**src/rtl/spi_pkg.sv**
```systemverilog
// Shared SPI link definitions.
// Used by the master and the matching receiver.
package spi_pkg;

  localparam int SPI_WIDTH = 16;
  localparam bit SPI_CS_ACTIVE_HIGH = 1'b1;
  localparam int HP_W = 8;

  typedef enum logic [2:0] {
    IDLE,
    LEAD,
    HIGH,
    LOW,
    TRAIL,
    GAP
  } spi_state_e;

  function automatic logic [HP_W-1:0] hp_reload(input int div);
    return HP_W'(div - 1);
  endfunction

endpackage

```
**src/rtl/spi_halfperiod_timer.sv**
```systemverilog
// Loadable down-counter for SCLK half-periods.
// tick_o is high on the last cycle of a phase.
module spi_halfperiod_timer
  import spi_pkg::*;
#(
  parameter int W = HP_W
) (
  input  logic         clk,
  input  logic         rst,
  input  logic         load_i,
  input  logic [W-1:0] load_val_i,
  output logic         tick_o
);

  logic [W-1:0] cnt_q;
  logic [W-1:0] cnt_d;

  // Reload on phase entry, otherwise count down to zero and hold.
  always_comb begin
    cnt_d = cnt_q;
    if (load_i) begin
      cnt_d = load_val_i;
    end else if (cnt_q != '0) begin
      cnt_d = cnt_q - W'(1);
    end
  end

  // Counter register.
  always_ff @(posedge clk or posedge rst) begin
    if (rst) begin
      cnt_q <= '0;
    end else begin
      cnt_q <= cnt_d;
    end
  end

  assign tick_o = (cnt_q == '0);

endmodule

```
**src/rtl/spi_master_tx.sv**
```systemverilog
// SPI initiator: shifts words out MSB-first on MOSI
// and returns the word captured from MISO.
module spi_master_tx
  import spi_pkg::*;
#(
  parameter int WIDTH = SPI_WIDTH,
  parameter int CLK_DIV = 4,
  parameter bit CS_ACTIVE_HIGH = SPI_CS_ACTIVE_HIGH
) (
  input  logic             clk,
  input  logic             rst,
  input  logic [WIDTH-1:0] tx_data,
  input  logic             tx_valid,
  output logic             tx_ready,
  output logic [WIDTH-1:0] rx_data,
  output logic             rx_valid,
  output logic             busy,
  output logic             sclk_o,
  output logic             cs_o,
  output logic             mosi_o,
  input  logic             miso_i
);

  localparam int CW = (WIDTH > 1) ? $clog2(WIDTH) : 1;
  localparam logic [CW-1:0] LAST_BIT = CW'(WIDTH - 1);
  localparam logic [HP_W-1:0] RELOAD = hp_reload(CLK_DIV);

  spi_state_e state_q, state_d;

  logic [WIDTH-1:0] tx_shift_q, tx_shift_d;
  logic [WIDTH-1:0] rx_shift_q, rx_shift_d;
  logic [WIDTH-1:0] rx_data_q, rx_data_d;
  logic [CW-1:0]    bit_cnt_q, bit_cnt_d;
  logic             rx_valid_q, rx_valid_d;
  logic             busy_q, busy_d;
  logic             tx_ready_q, tx_ready_d;
  logic             sclk_q, sclk_d;
  logic             cs_act_q, cs_act_d;
  logic             mosi_q, mosi_d;

  logic hs;
  logic hp_tick;
  logic hp_load;

  assign hs = tx_valid && tx_ready_q;

  // Every state entry restarts a full half-period;
  // IDLE keeps the timer primed for LEAD.
  assign hp_load = (state_d != state_q) || (state_q == IDLE);

  spi_halfperiod_timer #(
    .W(HP_W)
  ) u_timer (
    .clk       (clk),
    .rst       (rst),
    .load_i    (hp_load),
    .load_val_i(RELOAD),
    .tick_o    (hp_tick)
  );

  // Frame sequencer: next state and next register values.
  always_comb begin
    state_d    = state_q;
    tx_shift_d = tx_shift_q;
    rx_shift_d = rx_shift_q;
    rx_data_d  = rx_data_q;
    bit_cnt_d  = bit_cnt_q;
    rx_valid_d = 1'b0;
    busy_d     = busy_q;
    tx_ready_d = tx_ready_q;
    sclk_d     = sclk_q;
    cs_act_d   = cs_act_q;
    mosi_d     = mosi_q;

    unique case (state_q)
      IDLE: begin
        tx_ready_d = 1'b1;
        if (hs) begin
          tx_shift_d = tx_data;
          bit_cnt_d  = '0;
          tx_ready_d = 1'b0;
          busy_d     = 1'b1;
          cs_act_d   = 1'b1;
          mosi_d     = tx_data[WIDTH-1];
          state_d    = LEAD;
        end
      end
      LEAD: begin
        if (hp_tick) begin
          sclk_d  = 1'b1;
          state_d = HIGH;
        end
      end
      HIGH: begin
        if (hp_tick) begin
          rx_shift_d = {rx_shift_q[WIDTH-2:0], miso_i};
          sclk_d     = 1'b0;
          if (bit_cnt_q == LAST_BIT) begin
            state_d = TRAIL;
          end else begin
            bit_cnt_d  = bit_cnt_q + CW'(1);
            tx_shift_d = tx_shift_q << 1;
            mosi_d     = tx_shift_d[WIDTH-1];
            state_d    = LOW;
          end
        end
      end
      LOW: begin
        if (hp_tick) begin
          sclk_d  = 1'b1;
          state_d = HIGH;
        end
      end
      TRAIL: begin
        if (hp_tick) begin
          cs_act_d   = 1'b0;
          rx_data_d  = rx_shift_q;
          rx_valid_d = 1'b1;
          state_d    = GAP;
        end
      end
      GAP: begin
        if (hp_tick) begin
          busy_d     = 1'b0;
          tx_ready_d = 1'b1;
          state_d    = IDLE;
        end
      end
      default: begin
        state_d = IDLE;
      end
    endcase
  end

  // All state and pin registers; reset aborts any frame at once.
  always_ff @(posedge clk or posedge rst) begin
    if (rst) begin
      state_q    <= IDLE;
      tx_shift_q <= '0;
      rx_shift_q <= '0;
      rx_data_q  <= '0;
      bit_cnt_q  <= '0;
      rx_valid_q <= 1'b0;
      busy_q     <= 1'b0;
      tx_ready_q <= 1'b0;
      sclk_q     <= 1'b0;
      cs_act_q   <= 1'b0;
      mosi_q     <= 1'b0;
    end else begin
      state_q    <= state_d;
      tx_shift_q <= tx_shift_d;
      rx_shift_q <= rx_shift_d;
      rx_data_q  <= rx_data_d;
      bit_cnt_q  <= bit_cnt_d;
      rx_valid_q <= rx_valid_d;
      busy_q     <= busy_d;
      tx_ready_q <= tx_ready_d;
      sclk_q     <= sclk_d;
      cs_act_q   <= cs_act_d;
      mosi_q     <= mosi_d;
    end
  end

  assign tx_ready = tx_ready_q;
  assign rx_data  = rx_data_q;
  assign rx_valid = rx_valid_q;
  assign busy     = busy_q;
  assign sclk_o   = sclk_q;
  assign cs_o     = CS_ACTIVE_HIGH ? cs_act_q : ~cs_act_q;
  assign mosi_o   = mosi_q;

endmodule

```
**config.mk**
```make
export PLATFORM = ihp-sg13g2
export DESIGN_NAME = spi_master_tx
export DESIGN_NICKNAME = d
export VERILOG_FILES = /design/src/rtl/spi_pkg.sv /design/src/rtl/spi_halfperiod_timer.sv /design/src/rtl/spi_master_tx.sv
export SDC_FILE = /design/constraint.sdc
export NUM_CORES = 1
export LEC_CHECK = 0
export BUFFER_PORTS_ARGS = -buffer_cell sg13g2_buf_2
export CAP_MARGIN = 10
export CORE_UTILIZATION = 25
export DETAILED_ROUTE_END_ITERATION = 6
export GPL_TIMING_DRIVEN = 0
export MAX_ROUTING_LAYER = Metal4
export PLACE_DENSITY = 0.44
export SLEW_MARGIN = 20
export SYNTH_ARGS = -nofsm -noshare
export SYNTH_HDL_FRONTEND = slang
export SYNTH_SLANG_ARGS = --single-unit
```
**constraint.sdc**
```tcl
create_clock -name clk -period 1.9 [get_ports clk]
set_input_delay 0 -clock clk [delete_from_list [all_inputs] [get_ports clk]]
set_output_delay 0 -clock clk [all_outputs]
set_load 0.005 [all_outputs]
```
==> results of run 1 <==
where the power goes:
| part | internal (µW) | total [µW] | switching, µW |
|---|---|---|---|
| Sequential | 2420 | 2570 | 142 |
| Clock | 1280 | 1800 | 518 |
| Combinational | 455 | 777 | 323 |
| Total | 4150 | 5140 | 983 |
cell type report:
class	instances	area, µm²
repair buffers	79	809
clock inverters	12	65.3
fillers	1333	14000
inverters	10	54.4
clock buffers	17	749
flip-flops and latches	68	3330
multi-input cells	130	1830
plain buffers	11	152
cell usage in the layout (no fill, tap or decap), types with 6 or more instances in the layout:
master / count
buf_1: 18
nand2_1: 6
o21ai_1: 10
inv_1: 22
dlygate4sd3_1: 17
dfrbpq_1: 68
nor2_1: 6
mux2_1: 63
a21oi_1: 10
buf_16: 16
buf_2: 50
worst min-delay path by stage:
| stage | from | to | slack [ns] | cells after the start |
|---|---|---|---|---|
| finish | tx_valid | cs_o | 0.02 | 4 |
| global route | tx_valid | cs_o | 0.03 | 4 |
| CTS | tx_valid | cs_o | 0.005 | 4 |
| detailed placement | miso_i | rx_shift_q[0] | 0.19 | 2 |
| global placement | miso_i | rx_shift_q[0] | 0.20 | 2 |
| floorplan | miso_i | rx_shift_q[0] | 0.13 | 1 |
kinds of logic after synthesis:
logic type / after synthesis / share of synthesized area (%)
DFF: 68 / 62.2
muxes: 63 / 21.3
and+or+nand+nor: 40 / 7.48
AOI/OAI and AO/OA: 24 / 4.33
buffers and inverters: 21 / 3.86
xor gates and xnor gates: 3 / 0.813
critical path, cell delays in order, from the launching register on:
cell and delay (ns):
dfrbpq_1 0.21, or4_1 0.20, buf_4 0.10, or2_1 0.11, buf_2 0.11, nor4_2 0.12, buf_4 0.15, buf_2 0.16
buf_8 0.11, buf_2 0.14, mux2_1 0.18
metrics by stage:
stage / cell area, µm² / setup WS (ns) / std cells
6_report: 6990 / 0.191 / 327
5_1_grt: 6990 / 0.0244 / 327
4_1_cts: 6990 / 0.0307 / 327
3_5_place_dp: 5880 / -0.0932 / 280
3_3_place_gp: 5730 / -0.102 / 260
2_1_floorplan: 5360 / 0.504 / 219
state kept, by name (all words and copies together) (netlist names):
| name | flops |
|---|---|
| rx_data | 16 |
| rx_shift_q | 16 |
| tx_shift_q | 15 |
| u_timer.cnt_q | 8 |
| bit_cnt_q | 4 |
| state_q | 3 |
| busy | 1 |
| cs_o | 1 |
| mosi_o | 1 |
| rx_valid | 1 |
| sclk_o | 1 |
| tx_ready | 1 |
layer usage:
layer	global-route usage [%]	routed length (µm)
Metal2	9.59	4810
Metal3	6.23	4010
Metal4	0	82
Metal5	-	0
repair_timing:
| action | 4_1_cts | 5_1_grt |
|---|---|---|
| gates resized for setup | 3 | 2 |
| hold buffers | 17 | 0 |
| hold endpoints to repair | 17 | 0 |
| setup buffers | 1 | 0 |
| gates cloned | 0 | 0 |
| endpoints found under the setup margin | 14 | 13 |
==> results.md, run 1 <==
* Status: finished, violations left
* Failing checks: max-fanout violations
* Most common library cells after synthesis: dfrbpq_1, mux2_1, a21oi_1, inv_1, o21ai_1
* DP Wirelength at 6.35 mm
* CP endpoint kind: register
* Top_reg_cell synth: dfrbpq_1
* Clk slew on worst S/H paths at 0.03 ns
* CP Data Required Time at 2.06 ns
* Critical path arrival at 1.87 ns
* Starting Density at 25.6%
* Top-area cell type share of the netlist area at 62.2%
* CTS root buffer: buf_8
* Die H at 181 µm
* Most frequent cell after synthesis: dfrbpq_1
* Final period util at 90.0%
* Setup crit start kind: register
* Worst vdd ir at 0.0270 V
* Worst r2r src: u_timer.cnt_q[0]
* Critical Path End: rx_data[0]
* Syn-to-layout area delta at 30.4%
* Router iterations before antenna repair at 4
* Leak pwr at 0.925 µW
* Clock Path Buffers at 2
* Final design utilization at 33.3%
* Top post-synthesis cells by area: dfrbpq_1, mux2_1, a21oi_1, o21ai_1, buf_8
* Synth cell types at 28
* Initial antenna violation count at 0
* Fraction of layout instances using a drive strength above 1 at 23.2%
* Final Hold Viols at 0
* Overall power at 5140 µW
* Sequential cell area fraction in the yosys report at 62.2%
* Routed via count at 1,882
* Post-Syn Area at 5360 µm²
* Synth warnings at 1
* Via density at 5.76
* RSZ-0062 raised after global routing: no
* Drt first-iter violations at 49
* GP Congestion at 0.598
* Min Tclk post-route at 1.71 ns
* Finish-stage setup viols at 0
* Tap Cells at 0
* DIE WIDTH at 181 µm
* Num CTS Buffers at 17
* PD cells at 735 nW/µm²
* Ports at 42
* Vias in the first global route at 2,105
* Max-fanout violation count at 1
* Hold_ws at 0.0172 ns
* First-pass GRT wire length at 14.0 mm
* Diode count at 0
* Final WL at 8.90 mm
* Final #Nets at 337
* Core Box Area at 21,000 µm²
* Slew HR at 88.0%
* Avg WL per Cell at 27.2 µm
* Max Transition Viols Final at 0
* Class of the worst hold path: in2reg
* R2R Setup Slk at 0.19 ns
* Reg2reg path depth at 10
* RR Endpoint: rx_data[0]
* Skew final at 0.0155 ns
* Setup CP Type: reg2reg
* Detail Route Antenna Nets at 0
* Die Area at 32,900 µm²
* Mean Syn Cell Area at 24.5 µm²
* Max Cap Viol at 0
* Cells after synthesis at 219
* Yosys top cell by area: dfrbpq_1
* Syn Nets at 239
* Gr usage total at 5.36%
* H-tree levels at 4
* Worst Tran Pin Value at 0.301 ns
* Rows at 38
* Final TNS setup at 0 ns
* Largest net degree at the start of global routing at 17
* # DRC at 0
* Sink Count at 68
* Number of synthesized register bits at 68
* Setup crit start: u_timer.cnt_q[0]
* Clock Latency Late Sink at 0.30 ns
* IO buf count at 41
* CTS tree: done
* Worst-path fanout max at 8
* Fmax at 585 MHz
* Gr ovfl total at 0
Note: power is estimated with default switching activity, not from simulation.
==> inputs of run 2 (changes only) <==
--- a/config.mk
+++ b/config.mk
@@ -5,13 +5,15 @@
 export SDC_FILE = /design/constraint.sdc
 export NUM_CORES = 1
 export LEC_CHECK = 0
+export ABC_AREA = 1
 export BUFFER_PORTS_ARGS = -buffer_cell sg13g2_buf_2
 export CAP_MARGIN = 10
 export CORE_UTILIZATION = 25
+export CTS_CLUSTER_SIZE = 4
 export DETAILED_ROUTE_END_ITERATION = 6
 export GPL_TIMING_DRIVEN = 0
 export MAX_ROUTING_LAYER = Metal4
-export PLACE_DENSITY = 0.44
+export PLACE_DENSITY = 0.43
 export SLEW_MARGIN = 20
 export SYNTH_ARGS = -nofsm -noshare
 export SYNTH_HDL_FRONTEND = slang
==> constraint.sdc (replaced) <==
create_clock -name clk -period 1.9 [get_ports clk]
set_input_delay 0.285 -clock clk [delete_from_list [all_inputs] [get_ports clk]]
set_output_delay 0.285 -clock clk [all_outputs]
set_load 0.005 [all_outputs]
==> results.md, run 2 <==
* Status: finished, violations left
* Failing checks: max-fanout violations
* Filler cells at 1,413 (+6.0%)
* Vias in the first global route at 2,567 (+22%)
* Hold_ws at 0.169 ns (+0.151 ns)
* Fraction of layout instances using a drive strength above 1 at 18.8% (-4.4 points)
* CP endpoint kind: register
* Gr ovfl total at 0 (unchanged)
* Place WS at -0.00768 ns (+0.0855 ns)
* Yosys top cell by area: dfrbpq_1
* CP Data Required Time at 2.05 ns (about the same)
* Sequential cell area fraction in the yosys report at 61.2% (-0.93 points)
* Metal2 WL at 5.42 mm (+13%)
* Starting Density at 25.8% (+0.22 points)
* Most common library cells after synthesis: dfrbpq_1, nand2_1, o21ai_1
* Final period util at 89.1% (-0.87 points)
* Simple-gate share of the synthesized area at 15.7% (+8.3 points)
* Worst-path fanout max at 8 (unchanged)
* Synth cell types at 23 (-18%)
* Initial antenna violation count at 0 (unchanged)
* CP peak stage delay at 0.19 ns (-0.02 ns)
* Main combinational cell family by area after synthesis: simple AND/OR/NAND/NOR gates
* Core Box Area at 21,100 µm² (+0.66%)
* CTS tree: done
* Setup CP Type: reg2reg
* Most frequent cells in the layout: dfrbpq_1, nand2_1, o21ai_1
* Syn Nets at 345 (+44%)
* Max Transition Viols Final at 0 (unchanged)
* Sink Count at 68 (unchanged)
* Tap Cells at 0 (unchanged)
* CP max-delay cell: dfrbpq_1
* Clk slew on worst S/H paths at 0.03 ns (about the same)
* DIE WIDTH at 183 µm (+0.61%)
* Top-area cell type share of the netlist area at 61.2% (-0.93 points)
* Skew final at 0.00477 ns (-0.0108 ns)
* Post-synthesis xor/xnor area fraction at 1.60% (+0.79 points)
* Top post-synthesis cells by area: dfrbpq_1, o21ai_1, nand2_1, inv_1, a21oi_1
* Avg WL per Cell at 23.7 µm (-13%)
* First-pass GRT wire length at 16.0 mm (+14%)
* Routed wl Metal4 at 26 µm (-68%)
* Min Tclk post-route at 1.69 ns (-0.0165 ns)
* PD cells at 547 nW/µm² (-26%)
* Clock Path Buffers at 2 (unchanged)
* Comb pwr share at 1.4% (-14 points)
* Class of the worst hold path: in2reg
* Router iterations before antenna repair at 4 (unchanged)
* RSZ-0062 raised after global routing: no
* Cell-internal power at 3180 µW (-23%)
* Crit-path cells: inv_1, nand3_1, buf_1, a21oi_2, nand3_1, nand2_1, buf_8, buf_2, buf_2, buf_1, nand2_1, o21ai_1
* DP Wirelength at 7.48 mm (+18%)
* Detail Route Antenna Nets at 0 (unchanged)
* Max Cap Viol at 0 (unchanged)
* Max-fanout violation count at 1 (unchanged)
* Final Hold Viols at 0 (unchanged)
* Finish-stage setup viols at 0 (unchanged)
* Worst Tran Pin Value at 0.245 ns (-0.0553 ns)
* Gr usage total at 6.01% (+0.64 points)
* Critical path arrival at 1.84 ns (-0.03 ns)
* CTS root buffer: buf_8
* Final WL at 9.94 mm (+12%)
* Clock Latency Late Sink at 0.29 ns (about the same)
* Via density at 5.52 (-4.1%)
* Final WS setup at 0.207 ns (+0.0165 ns)
* GP Congestion at 0.576 (-3.6%)
* Setup crit start kind: register
* Slew HR at 90.2% (+2.2 points)
* Diode count at 0 (unchanged)
* IO buf count at 41 (unchanged)
* Sw power at 551 µW (-44%)
* Cells after synthesis at 325 (+48%)
* Fmax at 591 MHz (+0.98%)
* Drt first-iter violations at 84 (+71%)
* Num CTS Buffers at 17 (unchanged)
* Final #Nets at 430 (+28%)
* Cts hold-fix bufs at 0 (-17)
* Family with the most delay on the worst path: buffers and inverters
* Rows at 38 (unchanged)
* Top layer in use: Metal4
* Die H at 183 µm (+0.61%)
* Post-Syn Area at 5440 µm² (+1.5%)
* Ports at 42 (unchanged)
* Synth warnings at 1 (unchanged)
* Syn-to-layout area delta at 25.3%
* Compound-Gate Fraction of Synth Area at 13.3% (+8.9 points)
* Mean Syn Cell Area at 16.7 µm² (-32%)
* Final design utilization at 32.3% (-1.0 points)
* Sw Ratio at 14.8% (-4.4 points)
* Die Area at 33,300 µm² (+1.2%)
* Most frequent cell after synthesis: dfrbpq_1
* Metal3 WL at 4.50 mm (+12%)
* Post-synthesis mux area share at 0.334% (-21 points)
* Largest net degree at the start of global routing at 17 (unchanged)
* Final TNS setup at 0 ns (unchanged)
* Commonest non-fill, non-tap cell in the layout: dfrbpq_1
* Top_reg_cell synth: dfrbpq_1
* Number of synthesized register bits at 68 (unchanged)
* Flop pwr share at 50.6% (+0.7 points)
* Worst Path Buf+Inv at 6 (unchanged)
* # DRC at 0 (unchanged)
* Clock power frac at 48.1% (+13 points)
* Leak pwr at 0.929 µW (+0.44%)
* Worst vdd ir at 0.00601 V (-78%)
* Routed via count at 2,317 (+23%)
* H-tree levels at 4 (unchanged)
[run 2: layer usage]
metal,GRT usage [%],up-vias
Metal5,-,-
Metal3,7.18,14
Metal1,-,1271
Metal4,0,0
Metal2,10.5,1032
[run 2: worst paths after layout]
kind	from	end	slack [ns]	cells past startpoint
worst max-delay path	state_q[2]	tx_shift_q[4]	0.21	12
worst min register to register	bit_cnt_q[1]	bit_cnt_q[1]	0.28	2
max in group asynchronous	rst	rx_data[5]	1.09	4
min in group asynchronous	rst	rx_shift_q[9]	0.46	3
worst max register to register	state_q[2]	tx_shift_q[4]	0.21	12
worst min-delay path	miso_i	rx_shift_q[0]	0.17	3
[run 2: cell type report]
type	instances	area [µm²]	share of cell area [%]
clock buffers	17	749	11.0
repair buffers	66	557	8.17
plain buffers	16	163	2.40
clock inverters	12	65.3	0.958
multi-input cells	193	1690	24.8
flip-flops and latches	68	3330	48.9
inverters	48	261	3.83
[run 2: tightest hold or removal path, cell delays in order]
cell,delay [ns]
buf_2,0.06
nand2_1,0.04
o21ai_1,0.04
[run 2: power by group through the flow]
| stage | logic [µW] | registers, µW | clock network, µW |
|---|---|---|---|
| finish | 50.9 | 1890 | 1790 |
| CTS | 52.4 | 1890 | 1830 |
| detailed placement | 52.1 | 1900 | 0 |
| floorplan | 24.7 | 1910 | 0 |
| global route | 57.7 | 1890 | 1890 |
| global placement | 45.9 | 1910 | 0 |
[run 2: cells by family (layout without fill, tap and decap cells)]
logic type                count (synthesis)  after routing
and+or+nand+nor                         107            107
AOI/OAI and AO/OA                        79             79
DFF                                      68             68
buffers and inverters                    64            159
xor gates and xnor gates                  6              6
muxes                                     1              1
[run 2: metrics by stage]
stage | cell area (µm²) | total power (µW) | instances
after floorplan | 5440 | 1930 | 325
after global placement | 5810 | 1960 | 366
after detailed placement | 5990 | 1950 | 390
after CTS | 6810 | 3770 | 420
after global routing | 6820 | 3840 | 420
final | 6820 | 3730 | 420
[run 2: repair_timing]
| action | CTS | global route |
|---|---|---|
| pin swaps | 1 | 0 |
| resized for setup | 0 | 3 |
| gates cloned | 0 | 0 |
| setup buffers | 1 | 0 |
| setup endpoints to repair | 5 | 15 |
==> inputs of run 3 (changes only) <==
--- a/config.mk
+++ b/config.mk
@@ -5,7 +5,7 @@
 export SDC_FILE = /design/constraint.sdc
 export NUM_CORES = 1
 export LEC_CHECK = 0
-export ABC_AREA = 1
+export ABC_AREA = 0
 export BUFFER_PORTS_ARGS = -buffer_cell sg13g2_buf_2
 export CAP_MARGIN = 10
 export CORE_UTILIZATION = 25
@@ -13,7 +13,6 @@
 export DETAILED_ROUTE_END_ITERATION = 6
 export GPL_TIMING_DRIVEN = 0
 export MAX_ROUTING_LAYER = Metal4
-export PLACE_DENSITY = 0.43
 export SLEW_MARGIN = 20
 export SYNTH_ARGS = -nofsm -noshare
 export SYNTH_HDL_FRONTEND = slang
==> results.md, run 3 (same netlist as run 1, synthesis figures left out) <==
* Final #Nets at 320 (-26%)
* Diode count at 0 (unchanged)
* CTS tree: done
* Setup CP Type: reg2reg
* Commonest non-fill, non-tap cell in the layout: dfrbpq_1
* GP Congestion at 0.583 (+1.3%)
* PD cells at 762 nW/µm² (+39%)
* Class of the worst hold path: in2reg
* CTS root buffer: buf_8
* Worst vdd ir at 0.00434 V (-28%)
* Sink Count at 68 (unchanged)
* H-tree levels at 4 (unchanged)
* # DRC at 0 (unchanged)
* Status: finished, violations left
* Final WL at 8.63 mm (-13%)
* Clock Path Buffers at 2 (unchanged)
* Vias in the first global route at 2,049 (-20%)
* Fraction of layout instances using a drive strength above 1 at 24.5% (+5.7 points)
* Crit-path cells: or4_1, buf_4, or2_1, buf_2, nor4_2, buf_4, buf_2, buf_8, buf_2, mux2_1
* Die H at 181 µm (-0.61%)
* Failing checks: max-fanout violations
* Finish-stage setup viols at 0 (unchanged)
* Core Box Area at 21,000 µm² (-0.65%)
* RSZ-0062 raised after global routing: no
* Clock Latency Late Sink at 0.29 ns (about the same)
* Gr ovfl total at 0 (unchanged)
* Clk slew on worst S/H paths at 0.03 ns (about the same)
* Final design utilization at 32.0% (-0.29 points)
* Syn-to-layout area delta at 25.3% (about the same)
* Tap Cells at 0 (unchanged)
* Worst-path fanout max at 8 (unchanged)
* Router iterations before antenna repair at 4 (unchanged)
* First-pass GRT wire length at 13.8 mm (-14%)
* CP peak stage delay at 0.22 ns (+0.03 ns)
* Num CTS Buffers at 17 (unchanged)
* Post CTS Setup Buffer Count at 0 (-1)
* Slew HR at 89.2% (-1.0 points)
* Starting Density at 25.6% (-0.22 points)
* Ports at 42 (unchanged)
* Max Cap Viol at 0 (unchanged)
* CP Data Required Time at 2.07 ns (+0.02 ns)
* CP max-delay cell: dfrbpq_1
* Max-fanout violation count at 1 (unchanged)
* Critical path arrival at 1.89 ns (+0.05 ns)
* Placed cells at 281 (-28%)
* Fmax at 580 MHz (-1.8%)
* Worst Tran Pin Value at 0.271 ns (+0.0258 ns)
* Fin cells at 310 (-26%)
* Gr usage total at 5.31% (-0.70 points)
* Hold_ws at 0.192 ns (+0.0235 ns)
* Initial antenna violation count at 0 (unchanged)
* IO buf count at 41 (unchanged)
* Worst path most repeated cell: buf_2
* Max Transition Viols Final at 0 (unchanged)
* DIE WIDTH at 181 µm (-0.61%)
* Die Area at 32,900 µm² (-1.2%)
* Avg WL per Cell at 27.8 µm (+18%)
* Via density at 5.81 (+5.3%)
* Skew final at 0.00769 ns (+0.00292 ns)
* Min Tclk post-route at 1.72 ns (+0.0314 ns)
* Leak pwr at 0.941 µW (+1.3%)
* DP Wirelength at 6.42 mm (-14%)
* CP endpoint kind: register
* Routed via count at 1,801 (-22%)
* Largest net degree at the start of global routing at 17 (unchanged)
* Rows at 38 (unchanged)
* Most frequent cells in the layout: dfrbpq_1, mux2_1, buf_2
* Setup crit start kind: register
* Cts hold-fix bufs at 0 (unchanged)
* Detail Route Antenna Nets at 0 (unchanged)
* Final period util at 90.8% (+1.7 points)
* Final Hold Viols at 0 (unchanged)
* Drt first-iter violations at 50 (-40%)
[run 3: stage by stage]
| stage | setup WS (ns) | cell area (µm²) | TNS (ns) | total power, µW |
|---|---|---|---|---|
| after floorplan | 0.219 | 5360 | 0 | 3140 |
| after global placement | -0.264 | 5730 | -16.59 | 3300 |
| after detailed placement | -0.0807 | 5880 | -0.715 | 3350 |
| after CTS | 0.0448 | 6710 | 0 | 5180 |
| after global routing | 0.0643 | 6710 | 0 | 5350 |
| final | 0.176 | 6710 | 0 | 5110 |
[run 3: cell type report]
type                            instances  area [µm²]
Fill cell                            1335       14200
Clock buffer                           17         749
Buffer                                 11         152
Clock inverter                         12        65.3
Timing Repair Buffer                   62         532
Multi-Input combinational cell        130        1830
Inverter                               10        54.4
Sequential cell                        68        3330
[run 3: what timing repair did]
item	in CTS	in global routing
endpoints found under the hold margin	0	0
gates resized for setup	3	2
endpoints found under the setup margin	13	13
[run 3: path summary, 6_finish.rpt]
path                                   from             end  slack, ns  cells after the start
max in group asynchronous               rst  rx_shift_q[10]       0.77                      7
min in group asynchronous               rst   tx_shift_q[7]       0.47                      4
setup / recovery           u_timer.cnt_q[0]      rx_data[1]       0.18                     10
setup reg to reg           u_timer.cnt_q[0]      rx_data[1]       0.18                     10
hold reg to reg                bit_cnt_q[3]    bit_cnt_q[3]       0.30                      2
hold / removal                       miso_i   rx_shift_q[0]       0.19                      2
[run 3: where the power goes]
group	total (µW)	switching [µW]	internal, µW
registers	2570	145	2420
clock network	1790	510	1280
logic	756	322	434
total	5110	977	4130
[run 3: routing by layer]
| metal | routed length [µm] | GRT usage (%) | vias to the layer above |
|---|---|---|---|
| Metal5 | 0 | - | - |
| Metal4 | 7 | 0 | 0 |
| Metal3 | 4070 | 6.51 | 4 |
| Metal2 | 4550 | 9.03 | 795 |
| Metal1 | - | - | 1002 |
[run 3: worst max-delay path, delay by kind of cell (launching register included)]
| kind | cells | cell delay, ns |
|---|---|---|
| and+or+nand+nor | 3 | 0.43 |
| DFF | 1 | 0.22 |
| muxes | 1 | 0.19 |
| buffers and inverters | 6 | 0.77 |
